`config.mk`:
```
export PLATFORM = asap7
export DESIGN_NAME = uart_tx_word_serializer
export DESIGN_NICKNAME = d
export VERILOG_FILES = /design/src/rtl/uart_tx_word_serializer.sv
export SDC_FILE = /design/constraint.sdc
export NUM_CORES = 1
export LEC_CHECK = 0
export ABC_AREA = 1
export BUFFER_PORTS_ARGS = -buffer_cell BUFx4_ASAP7_75t_R
export CORE_AREA = 1 1 17.9 18.1
export CORNER = TC
export DETAILED_ROUTE_END_ITERATION = 7
export DIE_AREA = 0 0 18.9 19.1
export GPL_TIMING_DRIVEN = 0
export PLACE_DENSITY_LB_ADDON = 0.1
export SLEW_MARGIN = 5
export SYNTH_ARGS = -nofsm -noshare
export SYNTH_HDL_FRONTEND = slang
export SYNTH_SLANG_ARGS = --single-unit
```
`constraint.sdc`:
```
# times in ps, capacitances in fF
create_clock -name clk_i -period 841 [get_ports clk_i]
set_clock_uncertainty 5 [all_clocks]
set_input_delay 168.2 -clock clk_i [delete_from_list [all_inputs] [get_ports clk_i]]
set_output_delay 168.2 -clock clk_i [all_outputs]
set_load 5 [all_outputs]
```
`src/rtl/uart_tx_word_serializer.sv`:
```
// Word FIFO feeding an LSB-first byte serializer with optional sync byte; first byte valid two cycles after a push into an idle block.
// Backpressure: byte_o holds while byte_ready_i is low; word_ready_o drops when the word FIFO is full.
module uart_tx_word_serializer #(
  parameter int         WORD_FIFO_DEPTH = 4,
  parameter bit         SYNC_EN         = 1'b1,
  parameter logic [7:0] SYNC_BYTE       = 8'hA5
) (
  input  logic                               clk_i,
  input  logic                               rst_i,
  input  logic [31:0]                        word_i,
  input  logic                               word_valid_i,
  output logic                               word_ready_o,
  output logic [7:0]                         byte_o,
  output logic                               byte_valid_o,
  input  logic                               byte_ready_i,
  output logic                               busy_o,
  output logic [$clog2(WORD_FIFO_DEPTH):0]   fifo_count_o
);
  localparam int AW = $clog2(WORD_FIFO_DEPTH);
  localparam logic [AW:0] FULL = (AW+1)'(WORD_FIFO_DEPTH);

  typedef enum logic [1:0] {IDLE, SYNC, DATA} state_t;
  localparam state_t FIRST = SYNC_EN ? SYNC : DATA;

  logic [31:0]   mem_q [WORD_FIFO_DEPTH];
  logic [AW-1:0] wr_ptr_q, wr_ptr_d, rd_ptr_q, rd_ptr_d;
  logic [AW:0]   count_q, count_d;
  state_t        state_q, state_d;
  logic [31:0]   word_q, word_d;
  logic [1:0]    idx_q, idx_d;
  logic [7:0]    byte_q, byte_d;
  logic          byte_vld_q, byte_vld_d;
  logic          push, pop;
  logic [31:0]   head;
  logic [7:0]    cur_byte;
  logic [1:0]    idx_nxt;

  assign word_ready_o = (count_q != FULL);
  assign push         = word_valid_i && word_ready_o;
  assign head         = mem_q[rd_ptr_q];
  assign idx_nxt      = idx_q + 2'd1;
  assign cur_byte     = (state_q == SYNC) ? SYNC_BYTE : word_q[{idx_q, 3'b000} +: 8];

  // The output register is the presentation stage: SYNC/DATA first fill it,
  // then each accept swaps in the following byte so the stream has no bubbles.
  always_comb begin
    state_d    = state_q;
    word_d     = word_q;
    idx_d      = idx_q;
    byte_d     = byte_q;
    byte_vld_d = byte_vld_q;
    pop        = 1'b0;
    case (state_q)
      IDLE: begin
        if (count_q != '0) begin
          pop     = 1'b1;
          word_d  = head;
          idx_d   = 2'd0;
          state_d = FIRST;
        end
      end
      SYNC, DATA: begin
        if (!byte_vld_q) begin
          byte_d     = cur_byte;
          byte_vld_d = 1'b1;
        end else if (byte_ready_i) begin
          if (state_q == SYNC) begin
            state_d = DATA;
            idx_d   = 2'd0;
            byte_d  = word_q[7:0];
          end else if (idx_q != 2'd3) begin
            idx_d  = idx_nxt;
            byte_d = word_q[{idx_nxt, 3'b000} +: 8];
          end else if (count_q != '0) begin
            pop     = 1'b1;
            word_d  = head;
            idx_d   = 2'd0;
            state_d = FIRST;
            byte_d  = SYNC_EN ? SYNC_BYTE : head[7:0];
          end else begin
            state_d    = IDLE;
            idx_d      = 2'd0;
            byte_vld_d = 1'b0;
          end
        end
      end
      default: state_d = IDLE;
    endcase
  end

  always_comb begin
    wr_ptr_d = push ? wr_ptr_q + AW'(1) : wr_ptr_q;
    rd_ptr_d = pop  ? rd_ptr_q + AW'(1) : rd_ptr_q;
    count_d  = count_q;
    if (push && !pop)      count_d = count_q + (AW+1)'(1);
    else if (!push && pop) count_d = count_q - (AW+1)'(1);
  end

  always_ff @(posedge clk_i) begin
    if (rst_i) begin
      wr_ptr_q   <= '0;
      rd_ptr_q   <= '0;
      count_q    <= '0;
      state_q    <= IDLE;
      word_q     <= '0;
      idx_q      <= 2'd0;
      byte_q     <= 8'd0;
      byte_vld_q <= 1'b0;
    end else begin
      wr_ptr_q   <= wr_ptr_d;
      rd_ptr_q   <= rd_ptr_d;
      count_q    <= count_d;
      state_q    <= state_d;
      word_q     <= word_d;
      idx_q      <= idx_d;
      byte_q     <= byte_d;
      byte_vld_q <= byte_vld_d;
    end
  end

  always_ff @(posedge clk_i) begin
    if (!rst_i && push) mem_q[wr_ptr_q] <= word_i;
  end

  assign byte_o       = byte_q;
  assign byte_valid_o = byte_vld_q;
  assign fifo_count_o = count_q;
  assign busy_o       = (state_q != IDLE) || (count_q != '0);
endmodule

```
==> results by group <==
Clock tree
  – Post-CTS Hold Buffers: 0
  – CTS clk-pin slew, worst paths: between 15 and 20 ps
  – Worst skew pair latency: approximately 87 ps
  – Clock buffer depth: 2
  – CTS tree: built
  – Clock tree root buffer cell: BUFx4
  – Post-CTS Setup Repair Bufs: 0
  – H-tree Lvls: 4
  – Total CTS buffers: 17
  – PostCTS Resize Cnt: 0
  – CTS Sinks: 182

Outcome
  – Status: finished, final reports clean

Placed design
  – Routability Congestion: 0.556
  – Post-DP HPWL: around 1.8 mm
  – Post-Place Cells: 1118
  – Placed Area: 135 sq um
  – Quantity of I/O buffers inserted on ports: between 40 and 50

Global route
  – First-pass GRT wire length: 4.07 mm
  – Pin count of the biggest net entering global routing: 17
  – Total GRT Usage: 0.0908
  – Vias in the first global route: approximately 7600
  – GRT overflow: 0

Die
  – Die W: 18.9 um
  – Die area: 361 sq um
  – IO Count: 50
  – Die height: 19.1 um
  – Core ar.: about 290 sq um
  – Row cnt: 63
  – Initial Util: 0.442

Timing
  – Sum of negative setup slack: 0 ps
  – Slew headroom: 0.649
  – Fin crit share: 0.510
  – Fin. max-slew vios: 0
  – Min Tclk post-route: around 430 ps
  – Final setup vio count: 0
  – Slew @ Worst Pin: ~110 ps
  – Fmax: ~2300 MHz
  – Hold Vio Cnt, Final: 0
  – Unrepaired setup endpoints after global routing: no

Setup path
  – Crit Path Max Fanout: 4
  – Crit path DAT: 256 ps
  – Crit path largest cell delay: between 60 and 70 ps
  – Crit path max-delay family: flip-flops
  – Startpoint class of the critical path: flop
  – Setup CP Type: flop to output port
  – Worst path bufs/invs: 1
  – Slowest CP cell: DFFHQNx1
  – Setup crit end kind: output port
  – CP required: approximately 670 ps
  – Crit-path cells: NAND2x2 > NOR2x1 > NAND2x1 > BUFx4

Synth
  – Register area share after synthesis: 0.419
  – Yosys warns: 1
  – #FFs+latches synth: around 180
  – Mean Syn Cell Area: roughly 0.13 sq um
  – Post-synthesis xor/xnor area fraction: 0
  – Cell variety after synth: 25
  – Mapped Cells: ~940
  – Syn nets: 980
  – Simple-gate portion of the synthesized area: 0.228
  – Compound-Gate Fraction of Synth Area: 0.277
  – Largest family of logic cells by synthesized area: compound AO/OA/AOI/OAI gates
  – Adder-Cell Fraction of Synth Area: 0
  – Syn Std Cell Area: between 100 and 150 sq um

Cells and area
  – Most frequent cells in the layout: DFFHQNx1 (182), NOR2x1 (145), NAND2x1 (135)
  – Ant diodes: 0
  – FF/Latch Area: between 50 and 60 sq um
  – Post-layout util: 0.491
  – Cell area after layout: roughly 140 sq um
  – Share of cells above drive strength 1: 0.334
  – NumNets Final: ~1000
  – Area Overhead vs Synth: 11.0%
  – Multi-input gate area: 63.9 sq um
  – Leading cell type in the layout, fill and taps excluded: DFFHQNx1
  – Post-Layout Cell Count: about 1100
  – Fillers: 1578

Drt
  – Via count: around 8000
  – Antenna Nets Post-Route: 0
  – Avg WL per Cell: 2.29 um
  – DR iter-0 viols: roughly 110
  – Drt pass-1 iters: 4
  – Post-Route WL: about 2.6 mm
  – Via density: between 7 and 8
  – Remaining DRCs: 0

Pwr
  – Leak: ~0.12 uW
  – P per Cell Area: ~9700 nW/um^2
  – Worst VDD drop: ~0.0028 V

Min path
  – HP Class: flop to flop

Job
  – Maxcap violations: 0
[worst paths after layout]
path	slack, ps	start	endpoint	cells after the start
worst max-delay path	412	fifo_count_o[0]	busy_o	4
worst min register to register	62	byte_o[4]	byte_o[4]	3
worst max register to register	537	fifo_count_o[0]	mem_q[2][9]	7
worst min-delay path	62	byte_o[4]	byte_o[4]	3
[layer usage]
layer,vias to the layer above,routed length (um),global-route usage
M1,3280,-,-
M2,4517,1170,0.217
M3,278,1290,0.187
M4,43,131,0.0187
M5,0,46,0.0175
M6,0,0,0
M7,-,0,0
[through the flow]
step	hold WS (ps)	power [uW]	setup WS, ps
CTS	62.6	1380	408
global route	65.7	1420	398
global placement	62.0	1180	437
finish	61.7	1370	412
floorplan	61.2	1080	491
detailed placement	62.6	1180	438
[power by group]
group	total (uW)	internal, uW	switching, uW
logic	603	300	302
registers	562	469	92.8
clock network	206	103	103
[layout make-up]
cell class	instances	share of cell area
repair buffers	48	0.0348
plain buffers	66	0.0548
inverters	46	0.0148
flip-flops and latches	182	0.377
clock buffers	20	0.0277
multi-input cells	650	0.454
clock inverters	10	0.0106
well taps	126	0.0261
[logic make-up after synthesis]
logic type / Yosys count
flip-flops: 182
buffers and inverters: 112
AO/OA/AOI/OAI: 326
AND/OR/NAND/NOR: 324
[synth_stat cells]
cell type  instances  area share
BUFx3             15       0.010
NAND3x1            2      0.0025
AOI21x1           70       0.064
INVx1             41       0.014
AND3x1            13      0.0090
OA211x2            2      0.0018
INVx2              5      0.0023
NAND2x2            2      0.0023
BUFx12f           12       0.025
DFFHQNx1         182        0.42
BUFx2             33       0.019
AND2x2            14      0.0097
AO21x2           112       0.090
NOR2x1           145        0.10
BUFx5              1     0.00092
AND2x4             1      0.0012
NAND2x1          135       0.093
BUFx6f             5      0.0058
OR3x1              9      0.0062
AO21x1            19       0.013
AO32x1            32       0.029
NOR2x2             3      0.0035
AOI211x1           1      0.0014
OAI21x1           32       0.029
OA21x2            58       0.047
[worst register-to-register path: cells and delay by family, from the launching register on]
family	cells	stage delay, ps
AO/OA/AOI/OAI	2	65
buffers and inverters	2	68
flip-flops	1	68
AND/OR/NAND/NOR	3	84
[registers in the layout, summed over array words and instances, names as in the netlist, named ones only]
name          count
wr_ptr_q          2
byte_o            8
fifo_count_o      3
byte_valid_o      1
mem_q           128
rd_ptr_q          2
state_q           2
idx_q             2
word_q           32
No activity file was read; power rests on OpenSTA's default activity.
